`src/rtl/sram_slave_param.sv`:
```
`default_nettype none
// ============================================================================
// Module   : sram_slave_param
// Purpose  : Single-port synchronous SRAM slave with byte write strobes,
//            out-of-range address detection and a parameterisable read
//            latency. Writes complete in one cycle and may be issued every
//            cycle. A read blocks further requests until its data is
//            returned RD_LAT cycles after acceptance.
// Revision : 1.0 - initial release
// ----------------------------------------------------------------------------
// Parameters
//   ADDR_W    address width in bits
//   DATA_W    data width in bits (multiple of 8, 8..64)
//   DEPTH     number of words (1..2**ADDR_W)
//   RD_LAT    read latency in cycles (1..4)
// Ports
//   clk       clock, all logic on the rising edge
//   rst       synchronous active-high reset (storage is not cleared)
//   scs       request present
//   swrite    1 = write, 0 = read (qualified by scs)
//   saddr     word address
//   sdatain   write data
//   sstrb     byte write enables, bit i covers sdatain[8i+7:8i]
//   sready    slave accepts a request this cycle
//   swack     one-cycle write acknowledge
//   srvalid   one-cycle read data valid
//   srdataout read data, holds its last valid value between reads
//   serr      out-of-range flag, only ever high alongside swack or srvalid
// ============================================================================
module sram_slave_param #(
  parameter int ADDR_W = 8,
  parameter int DATA_W = 8,
  parameter int DEPTH  = 256,
  parameter int RD_LAT = 1
) (
  input  logic                clk,
  input  logic                rst,
  input  logic                scs,
  input  logic                swrite,
  input  logic [ADDR_W-1:0]   saddr,
  input  logic [DATA_W-1:0]   sdatain,
  input  logic [DATA_W/8-1:0] sstrb,
  output logic                sready,
  output logic                swack,
  output logic                srvalid,
  output logic [DATA_W-1:0]   srdataout,
  output logic                serr
);

  localparam int c_NBYTES = DATA_W / 8;
  localparam int c_CNT_W  = $clog2(RD_LAT + 1);
  localparam int c_IDX_W  = (DEPTH > 1) ? $clog2(DEPTH) : 1;

  // DEPTH may equal 2**ADDR_W, so the range compare is done one bit wider.
  localparam logic [ADDR_W:0]    c_DEPTH_X = (ADDR_W + 1)'(DEPTH);
  localparam logic [c_CNT_W-1:0] c_ONE     = c_CNT_W'(1);
  localparam logic [c_CNT_W-1:0] c_LAST    = c_CNT_W'(RD_LAT - 1);

  typedef enum logic [0:0] {
    ST_IDLE  = 1'b0,
    ST_RBUSY = 1'b1
  } state_t;

  // --------------------------------------------------------------------------
  // Storage and address decode
  // --------------------------------------------------------------------------
  logic [DATA_W-1:0] mem_q [DEPTH];

  logic               w_in_range;
  logic [c_IDX_W-1:0] w_idx;
  logic [DATA_W-1:0]  w_rd_word;
  logic               w_accept;

  state_t              state_q, state_d;
  logic [c_CNT_W-1:0]  cnt_q, cnt_d;
  logic                swack_q, swack_d;
  logic                srvalid_q, srvalid_d;
  logic                serr_q, serr_d;
  logic [DATA_W-1:0]   rdata_q, rdata_d;
  logic [DATA_W-1:0]   rbuf_q, rbuf_d;
  logic                rerr_q, rerr_d;

  assign w_in_range = ({1'b0, saddr} < c_DEPTH_X);
  assign w_idx      = saddr[c_IDX_W-1:0];
  // Out-of-range reads return zeros rather than whatever the index aliases to.
  assign w_rd_word  = w_in_range ? mem_q[w_idx] : '0;
  assign w_accept   = scs && (state_q == ST_IDLE);

  // Storage has no reset; a request coinciding with rst is dropped.
  always_ff @(posedge clk) begin
    if (!rst && w_accept && swrite && w_in_range) begin
      for (int b = 0; b < c_NBYTES; b++) begin
        if (sstrb[b]) begin
          mem_q[w_idx][8*b +: 8] <= sdatain[8*b +: 8];
        end
      end
    end
  end

  // --------------------------------------------------------------------------
  // Control FSM: state register
  // --------------------------------------------------------------------------
  always_ff @(posedge clk) begin
    if (rst) begin
      state_q   <= ST_IDLE;
      cnt_q     <= '0;
      swack_q   <= 1'b0;
      srvalid_q <= 1'b0;
      serr_q    <= 1'b0;
      rdata_q   <= '0;
      rbuf_q    <= '0;
      rerr_q    <= 1'b0;
    end else begin
      state_q   <= state_d;
      cnt_q     <= cnt_d;
      swack_q   <= swack_d;
      srvalid_q <= srvalid_d;
      serr_q    <= serr_d;
      rdata_q   <= rdata_d;
      rbuf_q    <= rbuf_d;
      rerr_q    <= rerr_d;
    end
  end

  // --------------------------------------------------------------------------
  // Control FSM: next state and response generation
  // --------------------------------------------------------------------------
  always_comb begin
    state_d   = state_q;
    cnt_d     = cnt_q;
    swack_d   = 1'b0;
    srvalid_d = 1'b0;
    serr_d    = 1'b0;
    rdata_d   = rdata_q;
    rbuf_d    = rbuf_q;
    rerr_d    = rerr_q;

    case (state_q)
      ST_IDLE: begin
        if (w_accept) begin
          if (swrite) begin
            swack_d = 1'b1;
            serr_d  = !w_in_range;
          end else if (RD_LAT == 1) begin
            // Single-cycle read: respond directly, never leave IDLE.
            srvalid_d = 1'b1;
            serr_d    = !w_in_range;
            rdata_d   = w_rd_word;
          end else begin
            // Data is snapshotted now so a write accepted in the srvalid
            // cycle cannot disturb it. The counter counts edges since accept.
            state_d = ST_RBUSY;
            cnt_d   = c_ONE;
            rbuf_d  = w_rd_word;
            rerr_d  = !w_in_range;
          end
        end
      end

      ST_RBUSY: begin
        if (cnt_q == c_LAST) begin
          // Return to IDLE on the same edge that raises srvalid, so sready
          // is already high during the data cycle.
          state_d   = ST_IDLE;
          cnt_d     = '0;
          srvalid_d = 1'b1;
          serr_d    = rerr_q;
          rdata_d   = rbuf_q;
        end else begin
          cnt_d = cnt_q + c_ONE;
        end
      end

      default: begin
        state_d = ST_IDLE;
        cnt_d   = '0;
      end
    endcase
  end

  assign sready    = (state_q == ST_IDLE);
  assign swack     = swack_q;
  assign srvalid   = srvalid_q;
  assign serr      = serr_q;
  assign srdataout = rdata_q;

endmodule
`default_nettype wire

```
`config.mk`:
```
export PLATFORM = asap7
export DESIGN_NAME = sram_slave_param
export DESIGN_NICKNAME = d
export VERILOG_FILES = /design/src/rtl/sram_slave_param.sv
export SDC_FILE = /design/constraint.sdc
export NUM_CORES = 2
export LEC_CHECK = 0
export ABC_CLOCK_PERIOD_IN_PS = 610
export BUFFER_PORTS_ARGS = -buffer_cell BUFx4_ASAP7_75t_R
export CAP_MARGIN = 20
export CORE_ASPECT_RATIO = 0.8
export CORE_MARGIN = 2
export CORE_UTILIZATION = 29
export CORNER = TC
export CTS_CLUSTER_SIZE = 20
export DETAILED_ROUTE_END_ITERATION = 10
export HOLD_SLACK_MARGIN = 12.0
export SLEW_MARGIN = 10
export SYNTH_ARGS = -nofsm -noshare
export SYNTH_HDL_FRONTEND = slang
export SYNTH_SLANG_ARGS = --single-unit
```
`constraint.sdc`:
```
# times in ps, capacitances in fF
create_clock -name clk -period 610 [get_ports clk]
set_input_delay 122 -clock clk [delete_from_list [all_inputs] [get_ports clk]]
set_output_delay 122 -clock clk [all_outputs]
set_load 0.5 [all_outputs]
```
`asap7_excerpts/config.mk`:
```
# From asap7/config.mk (excerpt)
# A value set with ?= is a default, which the design's own settings replace.
export DONT_USE_CELLS          = *x1p*_ASAP7* *xp*_ASAP7*
export DONT_USE_CELLS          += SDF* ICG*
export MIN_ROUTING_LAYER       ?= M2
export MIN_CLK_ROUTING_LAYER   ?= M4
export MAX_ROUTING_LAYER       ?= M7
```
`asap7_excerpts/tech.lef`:
```
# From asap7/lef/asap7_tech_1x_201209.lef (excerpt)
LAYER M2
  TYPE ROUTING ;
  DIRECTION HORIZONTAL ;
  WIDTH 0.018 ;
  PITCH 0.045 0.036 ;
END M2
LAYER M3
  TYPE ROUTING ;
  DIRECTION VERTICAL ;
  PITCH 0.036 ;
  WIDTH 0.018 ;
END M3
LAYER M4
  TYPE ROUTING ;
  DIRECTION HORIZONTAL ;
  PITCH 0.048 ;
  WIDTH 0.024 ;
END M4
LAYER M5
  TYPE ROUTING ;
  DIRECTION VERTICAL ;
  PITCH 0.048 ;
  WIDTH 0.024 ;
END M5
LAYER M6
  TYPE ROUTING ;
  DIRECTION HORIZONTAL ;
  PITCH 0.064 ;
  WIDTH 0.032 ;
END M6
LAYER M7
  TYPE ROUTING ;
  DIRECTION VERTICAL ;
  PITCH 0.064 ;
  WIDTH 0.032 ;
  TYPE ROUTING ;
  DIRECTION VERTICAL ;
END M7
# From asap7/lef/asap7sc7p5t_28_R_1x_220121a.lef (excerpt)
SITE asap7sc7p5t
  CLASS CORE ;
  SIZE 0.054 BY 0.270 ;
END asap7sc7p5t
```
`asap7_excerpts/setRC.tcl`:
```
# From asap7/setRC.tcl (excerpt)
# Resistance in kohm and capacitance in fF, per um of wire. Final timing uses extracted values instead.
set_layer_rc -layer M2 -resistance 4.62311E-02 -capacitance 1.84542E-01
set_layer_rc -layer M3 -resistance 3.63251E-02 -capacitance 1.53955E-01
set_layer_rc -layer M4 -resistance 2.03083E-02 -capacitance 1.89434E-01
set_layer_rc -layer M5 -resistance 1.93005E-02 -capacitance 1.71593E-01
set_layer_rc -layer M6 -resistance 1.18619E-02 -capacitance 1.76146E-01
set_layer_rc -layer M7 -resistance 1.25311E-02 -capacitance 1.47030E-01
set_wire_rc -signal -resistance 3.23151E-02 -capacitance 1.73323E-01
set_wire_rc -clock -resistance 5.13971E-02 -capacitance 1.44549E-01
```
`asap7_excerpts/cells.lib`:
```
/* An excerpt, not the whole library; the values are those that the flow read. It holds, for a
   selection of cell families, the type with the most total area after synthesis. Some cells of the
   worst setup path after layout are included. Some of that path's arcs have their delay table, with
   only the index points near the path's slews and loads. All files have the units and conditions of
   the first. Other cells, attributes and tables are omitted. */
/* asap7/lib/NLDM/asap7sc7p5t_AO_RVT_TT_nldm_211120.lib.gz */
library (asap7sc7p5t_AO_RVT_TT_nldm_211120) {
  delay_model : table_lookup;
  capacitive_load_unit (1,ff);
  leakage_power_unit : "1pW";
  time_unit : "1ps";
  voltage_unit : "1V";
  nom_temperature : 25;
  nom_voltage : 0.7;
  operating_conditions (PVT_0P7V_25C) {
    process : 1;
    temperature : 25;
    voltage : 0.7;
  }
  cell (AO21x1_ASAP7_75t_R) {
    area : 0.08748;
    leakage_power () {
      value : 121.333;
    }
    pin (Y) {
      direction : output;
      function : "(A1 * A2) + (B)";
    }
    pin (A1) {
      direction : input;
      capacitance : 0.556025;
    }
    pin (A2) {
      direction : input;
      capacitance : 0.57002;
    }
    pin (B) {
      direction : input;
      capacitance : 0.570737;
    }
  }
}
/* asap7/lib/NLDM/asap7sc7p5t_INVBUF_RVT_TT_nldm_220122.lib.gz */
library (asap7sc7p5t_INVBUF_RVT_TT_nldm_211120) {
  lu_table_template (delay_template_7x7_x1) {
    variable_1 : input_net_transition;
    variable_2 : total_output_net_capacitance;
  }
  cell (BUFx12_ASAP7_75t_R) {
    area : 0.23328;
    pin (Y) {
      direction : output;
      function : "A";
      timing () {
        related_pin : "A";
        timing_sense : positive_unate;
        timing_type : combinational;
        cell_fall (delay_template_7x7_x1) {
          index_1 ("5, 10");
          index_2 ("23.04, 46.08");
          values ( \
            "30.9747, 38.5888", \
            "32.8077, 40.4207" \
          );
        }
      }
    }
    pin (A) {
      direction : input;
      capacitance : 1.20393;
    }
  }
  cell (BUFx2_ASAP7_75t_R) {
    area : 0.0729;
    leakage_power () {
      value : 136.426;
    }
    pin (Y) {
      direction : output;
      function : "A";
    }
    pin (A) {
      direction : input;
      capacitance : 0.534279;
    }
  }
}
/* asap7/lib/NLDM/asap7sc7p5t_OA_RVT_TT_nldm_211120.lib.gz */
library (asap7sc7p5t_OA_RVT_TT_nldm_211120) {
  cell (OA211x2_ASAP7_75t_R) {
    area : 0.11664;
    leakage_power () {
      value : 158.446;
    }
    pin (Y) {
      direction : output;
      function : "(A1 * B * C) + (A2 * B * C)";
    }
    pin (A1) {
      direction : input;
      capacitance : 0.488092;
    }
    pin (A2) {
      direction : input;
      capacitance : 0.516908;
    }
    pin (B) {
      direction : input;
      capacitance : 0.393812;
    }
    pin (C) {
      direction : input;
      capacitance : 0.404454;
    }
  }
}
/* asap7/lib/NLDM/asap7sc7p5t_SEQ_RVT_TT_nldm_220123.lib */
library (asap7sc7p5t_SEQ_RVT_TT_nldm_220123) {
  cell (DFFHQNx1_ASAP7_75t_R) {
    area : 0.2916;
    leakage_power () {
      value : 229.737;
    }
    pin (QN) {
      direction : output;
      function : "IQN";
    }
    pin (CLK) {
      direction : input;
      capacitance : 0.474736;
    }
    pin (D) {
      direction : input;
      capacitance : 0.558822;
    }
    ff (IQN,IQNN) {
      clocked_on : "CLK";
      next_state : "!D";
    }
  }
}
/* asap7/lib/NLDM/asap7sc7p5t_SIMPLE_RVT_TT_nldm_211120.lib.gz */
library (asap7sc7p5t_SIMPLE_RVT_TT_nldm_211120) {
  lu_table_template (delay_template_7x7_x1) {
    variable_1 : input_net_transition;
    variable_2 : total_output_net_capacitance;
  }
  cell (AND5x1_ASAP7_75t_R) {
    area : 0.11664;
    pin (Y) {
      direction : output;
      function : "(A * B * C * D * E)";
      timing () {
        related_pin : "E";
        timing_sense : positive_unate;
        timing_type : combinational;
        cell_rise (delay_template_7x7_x1) {
          index_1 ("40, 80");
          index_2 ("5.76, 11.52, 23.04");
          values ( \
            "65.7611, 89.3145, 134.986", \
            "69.8445, 93.4479, 139.169" \
          );
        }
      }
    }
    pin (A) {
      direction : input;
      capacitance : 0.515454;
    }
    pin (B) {
      direction : input;
      capacitance : 0.467662;
    }
    pin (C) {
      direction : input;
      capacitance : 0.466734;
    }
    pin (D) {
      direction : input;
      capacitance : 0.468173;
    }
    pin (E) {
      direction : input;
      capacitance : 0.505024;
    }
  }
  cell (NAND2x1_ASAP7_75t_R) {
    area : 0.08748;
    leakage_power () {
      value : 91.2355;
    }
    pin (Y) {
      direction : output;
      function : "(!A) + (!B)";
      timing () {
        related_pin : "B";
        timing_sense : negative_unate;
        timing_type : combinational;
        cell_rise (delay_template_7x7_x1) {
          index_1 ("160, 320");
          index_2 ("0.72, 1.44");
          values ( \
            "33.4962, 42.2914", \
            "47.5216, 58.9688" \
          );
        }
      }
    }
    pin (A) {
      direction : input;
      capacitance : 0.990183;
    }
    pin (B) {
      direction : input;
      capacitance : 0.990331;
    }
  }
  cell (NOR3x1_ASAP7_75t_R) {
    area : 0.16038;
    pin (Y) {
      direction : output;
      function : "(!A * !B * !C)";
      timing () {
        related_pin : "C";
        timing_sense : negative_unate;
        timing_type : combinational;
        cell_fall (delay_template_7x7_x1) {
          index_1 ("40, 80");
          index_2 ("0.72, 1.44");
          values ( \
            "22.7289, 25.9402", \
            "30.9844, 35.3639" \
          );
        }
      }
    }
    pin (A) {
      direction : input;
      capacitance : 1.31584;
    }
    pin (B) {
      direction : input;
      capacitance : 1.27821;
    }
    pin (C) {
      direction : input;
      capacitance : 1.2352;
    }
  }
  cell (OR3x1_ASAP7_75t_R) {
    area : 0.08748;
    pin (Y) {
      direction : output;
      function : "(A) + (B) + (C)";
      timing () {
        related_pin : "B";
        timing_sense : positive_unate;
        timing_type : combinational;
        cell_rise (delay_template_7x7_x1) {
          index_1 ("5, 10, 20");
          index_2 ("0.72, 1.44, 2.88, 5.76");
          values ( \
            "13.835, 16.9088, 22.7416, 34.1775", \
            "15.564, 18.6326, 24.4727, 35.9151", \
            "18.5964, 21.6863, 27.5411, 39.0138" \
          );
        }
      }
    }
    pin (A) {
      direction : input;
      capacitance : 0.591509;
    }
    pin (B) {
      direction : input;
      capacitance : 0.553062;
    }
    pin (C) {
      direction : input;
      capacitance : 0.553348;
    }
  }
}
```
# Word-level counts from Yosys, hierarchy flattened
# Memories as Yosys holds them, arrays and structs flattened.
# Cells that the tools add are included.
# op_classes
addsub	1
n_mul	0
div_mod_pow	0
order_cmp	0
eq_ne	3
shifts	0
n_mux	14
bitwise_logic	2
reduce_logical	7
# ops
operator	count
8-bit two-way mux	3
8-bit one-hot mux with 2 select lines	1
1-bit two-way mux	9
2-bit != test, second input constant	2
1-bit logical AND	3
3-bit AND reduction	1
3-bit OR reduction	1
2-bit by 1-bit != test with 1-bit output, second input constant	1
1-bit inverter	2
1-bit one-hot mux with 2 select lines	1
2-bit OR reduction	1
1-bit adder, second input constant	1
1-bit logical NOT	1
# word_totals
reg_bits	12
latchBits	0
ram_bits	2048
romBits	0
in_bits	21
out_inout_bits	12
word_cells	33
mem_count	1
# mem_list
memory	words	width	rd	rd_clocked_by_memory_dff	wr	line_no	rtl
mem_q	256	8	1	0	1	67	logic [DATA_W-1:0] mem_q [DEPTH];

# Longest topological paths before layout
# depth
word_depth	6
depth_mapped	12
ltp_nobuf	8

# Worst setup path after synthesis
# OpenSTA, ideal clock, no wires.
# synth_path
path_kind	input port to flip-flop
start	input port saddr[1]
end	memory mem_q[34][6]
setup_time_ps	18.0
arrival_time_ps	416.0
t_required_ps	592.0
setup_slack_ps	176.0
path_stages	10
n_path_buf	5
path_cell_list	BUFx6f BUFx3 BUFx2 AND3x1 AND2x2 BUFx3 NAND2x1 BUFx3 NAND2x1 OA21x2
# synth_lines
element	line_no	rtl
from (decl)	40	input logic [ADDR_W-1:0] saddr,
to (decl)	67	
# No word-level cell before the write port.

# Final worst setup path
# layout_path
start	input port saddr[1]
end	register rdata_q[7], in the netlist srdataout[7]
# layout_via
elab_chain_len	4
# layout_lines
element	line_no	rtl
memory read 256 x 8 bit	n/a	
8-bit two-way mux	141	if (swrite) begin
8-bit two-way mux	140	if (w_accept) begin
8-bit one-hot mux with 2 select lines	138	case (state_q)
to (signal assigned)	119	rdata_q <= rdata_d;
to (decl)	79	logic [DATA_W-1:0] rdata_q, rdata_d;
# No other way between the ends. The select of a mux whose other input is x is not followed.
# A chain may end at the register's enable or synchronous reset.

# Use of the excerpt's cells after synthesis
# synth_cell_usage
lib_cell	count	total_area_um2
DFFHQNx1	2058	600.113
NAND2x1	2318	202.779
OA211x2	986	115.007
AO21x1	1067	93.341
BUFx2	922	67.214
OR3x1	235	20.558
NOR3x1	1	0.160
AND5x1	1	0.117
types not in the excerpt (26)	3747	320.687
all cells	11335	1419.975

# Cell delays on the worst setup path of the routed design
# With extracted wires. A load is pins plus wire; the timer also models wire resistance, so a delay can differ from the table's value at that load.
# layout_launch
path_kind	input port to flip-flop
input_arrival_ps	122.0
# layout_path_arcs
lib_cell	arc	edges	input_wire_delay_ps	input_transition_ps	fanout	load_fF	cell_delay_ps
BUFx12	A to Y	fall to fall	0.1	0.3	15	25.70	25.4
BUFx6f	A to Y	fall to fall	16.6	57.1	9	16.46	38.3
BUFx24	A to Y	fall to fall	3.2	28.9	8	10.74	32.9
BUFx24	A to Y	fall to fall	3.8	17.1	135	121.10	34.3
NAND2x1	B to Y	fall to rise	76.5	242.5	1	0.64	39.6
OA211x2	B to Y	rise to rise	0.1	42.8	1	0.64	33.5
OR3x1	B to Y	rise to rise	0.0	17.5	1	2.23	23.9
AND3x1	C to Y	rise to rise	0.7	24.9	1	1.29	29.7
OR3x1	B to Y	rise to rise	0.2	19.2	1	3.95	31.0
AND5x1	E to Y	rise to rise	1.5	40.0	1	4.18	58.7
NOR3x1	C to Y	rise to fall	1.8	48.1	1	1.15	26.5
AOI21x1	A1 to Y	fall to rise	0.1	25.4	1	0.61	13.4
# layout_capture
arrival_time_ps	613.7
t_required_ps	711.1
setup_slack_ps	97.4

==> summary by stage <==
Status
The flow ran to the end, and the final reports show no timing, DRC or antenna violations.

Setup path
In this run the register-to-register setup slack is 273 ps. In this run the critical register-to-register path is launched from mem_q[47][1]. The kind of start point of the critical path is an input port. At the worst endpoint, the required time is 711 ps. The number of cells on the worst reg-to-reg path is 8. The worst register-to-register path ends at srdataout[1]. The highest fanout seen on the critical path is 135. The startpoint of the most critical setup path is saddr[1]. STA classifies the critical path endpoint as a flop. The type of the worst setup path is in2reg. In this run the worst setup path terminates at srdataout[7].

The critical path arrival is 614 ps.

Detailed routing
The count of TritonRoute iterations in the first routing pass is 5. The number of DRC markers in iteration 0 is 2959. After detailed routing, the average wire length per cell comes to 3.46 um. Summed over all layers, the routed wires come to 39900 um. Summing over every cut layer, the via total after detailed routing is 104000.

The number of nets with antenna violations after detailed routing is 0. For this run, design rule violations remaining after detail routing come to 0. The average vias per placed instance is 9.01.

Yosys
The share of synthesized flip-flops with an asynchronous set or reset is 0. The portion of the post-synthesis area used by sequential elements is 0.423. The net count of the mapped netlist is 11400. Synthesis handed over a netlist of 11300 instances. The most used flip-flop cell after synthesis is DFFHQNx1_ASAP7_75t_R. Summing every instance area after synthesis gives 1420 um^2.

The total number of yosys warnings is 1. The post-synthesis register bit count is 2058. The number of distinct library cell variants in the gate-level netlist after synthesis is 34. In this run the mean area of a mapped cell was 0.125 um^2.

STA
For the pin with the worst max-slew slack, the measured transition is 286 ps. Setup repair after global routing left no endpoint under its margin. The worst pin sits at a relative slew slack of 0.106. The post-route clock skew is 13.5 ps.

The number of hold violations in the final report is 0. In the finished design, the share of the clock period the worst path needs comes to 0.840. The post-route setup TNS is 0 ps. Setup violations remaining at the end of the flow were counted as 0. The final worst slack is 97.4 ps. For the finished layout, the period the worst path requires is 513 ps.

The final-report max-slew violation count came to 0. The maximum frequency from static timing analysis is 1950 MHz. The smallest hold slack is 42.6 ps.

Pwr
The net switching power figure is 0.00184 W. The analysis attributes to cell leakage a power of 1450 nW. The power per unit of standard cell area is 5550 nW/um^2. The design internal power is 0.00622 W. The fraction of power consumed by the clock network is 0.410. The switching power as a share of total power is 0.229.

Across the VDD grid, the largest voltage drop is 4650 uV. The share of total power dissipated in combinational logic is 0.085. The share of total power dissipated in sequential elements is 0.506.

Global routing
The total overflow left after global routing is 0. The first global-routing pass estimated 55900 um of wire. In the global route stage, overall resource usage came out at 0.0829.

The via count of the first global-routing pass is 83400. Entering global routing, the biggest net connects 143 pins.

Min path
The path class of the tightest hold or removal check is in2reg. The worst hold path was traced through 3 stages. The launch instance of the worst min-delay path is swrite.

Placement
At the end of routability-driven placement, the weighted congestion stood at 0.576. The worst slack at placement is 41.5 ps. Detailed placement ended at an HPWL of 24500 um. Input and output buffers added on the ports amount to 30.

Clocking
The longest clock path from root to sink contains 3 buffers. The number of gates resized after CTS was 0. Buffers added to address setup during post-CTS repair amount to 0. CTS saw 2058 sinks. Clock-pin slew was measured on the worst setup and hold paths at 15 ps. The worst-skew pair later-pin latency is 124 ps.

The quantity of hold-fixing buffers added after cts is 0. TritonCTS created 113 clock buffers. The maximum level of the CTS H-tree is 3. The tree is rooted in a BUFx16f_ASAP7_75t_R.

TritonCTS built the clock tree.

Floorplanning
Row generation in the floorplan step produced 231 rows. In this run the count of I/O pins placed on the die edge is 33. The total die area is 5480 um^2. The starting utilization of the core area is 0.291. The total area inside the core boundary comes to 4870 um^2.

The x dimension of the die is 82.2 um. From bottom edge to top edge, the die measures 66.6 um.

Flow run
The max-capacitance violation count is 0.

Final layout
The share of the core filled with cells in the final layout is 0.298. Compared with the post-synthesis result, the final layout area differs by 2.21%. Leaving out fill and tap cells, the most frequent cells in the layout are 2318 x NAND2x1_ASAP7_75t_R, 2058 x DFFHQNx1_ASAP7_75t_R, 1097 x OA21x2_ASAP7_75t_R. The area taken by flip-flops and latches is 600 um^2. The area of the multi-input gates is 689 um^2.

The diode insertion count for antenna repair is 0. Leaving out fill and tap cells, the most frequent cell in the layout is NAND2x1_ASAP7_75t_R. The count of fill cells added during filler insertion is 21300. The number of nets in the final layout is 10700. Of the cells placed in the final design, the portion with a size suffix greater than 1 is 0.264.
[stage by stage]
| step | cells | cell area (um^2) | total power (W) |
|---|---|---|---|
| 6_report | 11500 | 1450 | 0.00806 |
| 3_5_place_dp | 11400 | 1400 | 0.00488 |
| 2_1_floorplan | 11300 | 1420 | 0.00475 |
| 5_1_grt | 11500 | 1450 | 0.00819 |
| 3_3_place_gp | 11400 | 1400 | 0.00488 |
| 4_1_cts | 11500 | 1450 | 0.00806 |
[flip-flops by register name, summed over array words and instances, names as in the netlist]
signal,flops
swack,1
srdataout,8
srvalid,1
mem_q,2048
[critical path, stage by stage]
cell and delay, ps:
BUFx12_ASAP7_75t_R 25, BUFx6f_ASAP7_75t_R 38, BUFx24_ASAP7_75t_R 33, BUFx24_ASAP7_75t_R 34, NAND2x1_ASAP7_75t_R 40, OA211x2_ASAP7_75t_R 33
OR3x1_ASAP7_75t_R 24, AND3x1_ASAP7_75t_R 30, OR3x1_ASAP7_75t_R 31, AND5x1_ASAP7_75t_R 59, NOR3x1_ASAP7_75t_R 26, AOI21x1_ASAP7_75t_R 13
[kinds of logic after synthesis]
logic type      count (synthesis)  share of synthesized area
other cells                     2                  0.0000616
simple gates                 3844                      0.243
flops                        2058                      0.423
buf+inv                      2113                     0.0918
compound gates               3318                      0.243
[worst min-delay path by stage]
stage | end | slack (ps)
2_1_floorplan | mem_q[210][7] | 64
3_3_place_gp | mem_q[165][7] | 65
3_5_place_dp | mem_q[245][2] | 65
4_1_cts | srvalid | 19
5_1_grt | srvalid | 34
6_report | srvalid | 43
[per-layer routing]
layer,vias up,GRT usage,routed length (um)
M1,37400,-,-
M2,58600,0.220,16800
M3,7393,0.149,17200
M4,447,0.0250,5110
M5,18,0.0117,826
M6,0,0,11
M7,-,0,0
[synthesized netlist by cell type, types with 39 or more instances]
library cell,count,share of area
NAND2x1_ASAP7_75t_R,2318,0.14
DFFHQNx1_ASAP7_75t_R,2058,0.42
OA21x2_ASAP7_75t_R,1097,0.079
AO21x1_ASAP7_75t_R,1067,0.066
INVx1_ASAP7_75t_R,1005,0.031
OA211x2_ASAP7_75t_R,986,0.081
BUFx2_ASAP7_75t_R,922,0.047
AND3x1_ASAP7_75t_R,612,0.038
AND4x1_ASAP7_75t_R,507,0.036
OR3x1_ASAP7_75t_R,235,0.014
BUFx3_ASAP7_75t_R,145,0.0089
OA33x2_ASAP7_75t_R,127,0.013
OR2x2_ASAP7_75t_R,63,0.0039
OR4x1_ASAP7_75t_R,39,0.0028
[cell type report]
class,instances,area share
Multi-Input combinational cell,7162,0.475
Sequential cell,2058,0.413
Clock buffer,120,0.0349
Inverter,1009,0.0306
Timing Repair Buffer,358,0.0287
Tap cell,811,0.0163
Clock inverter,6,0.00109
Tie cell,2,0.0000603
[power groups by stage]
| stage | Clock (W) | Sequential, W | Combinational, W |
|---|---|---|---|
| 4_1_cts | 0.00331 | 0.00408 | 0.000673 |
| 3_3_place_gp | 0 | 0.00421 | 0.000673 |
| 6_report | 0.00330 | 0.00408 | 0.000683 |
| 2_1_floorplan | 0 | 0.00421 | 0.000547 |
| 3_5_place_dp | 0 | 0.00421 | 0.000671 |
| 5_1_grt | 0.00342 | 0.00407 | 0.000704 |
(Power assumes the default switching activity.)
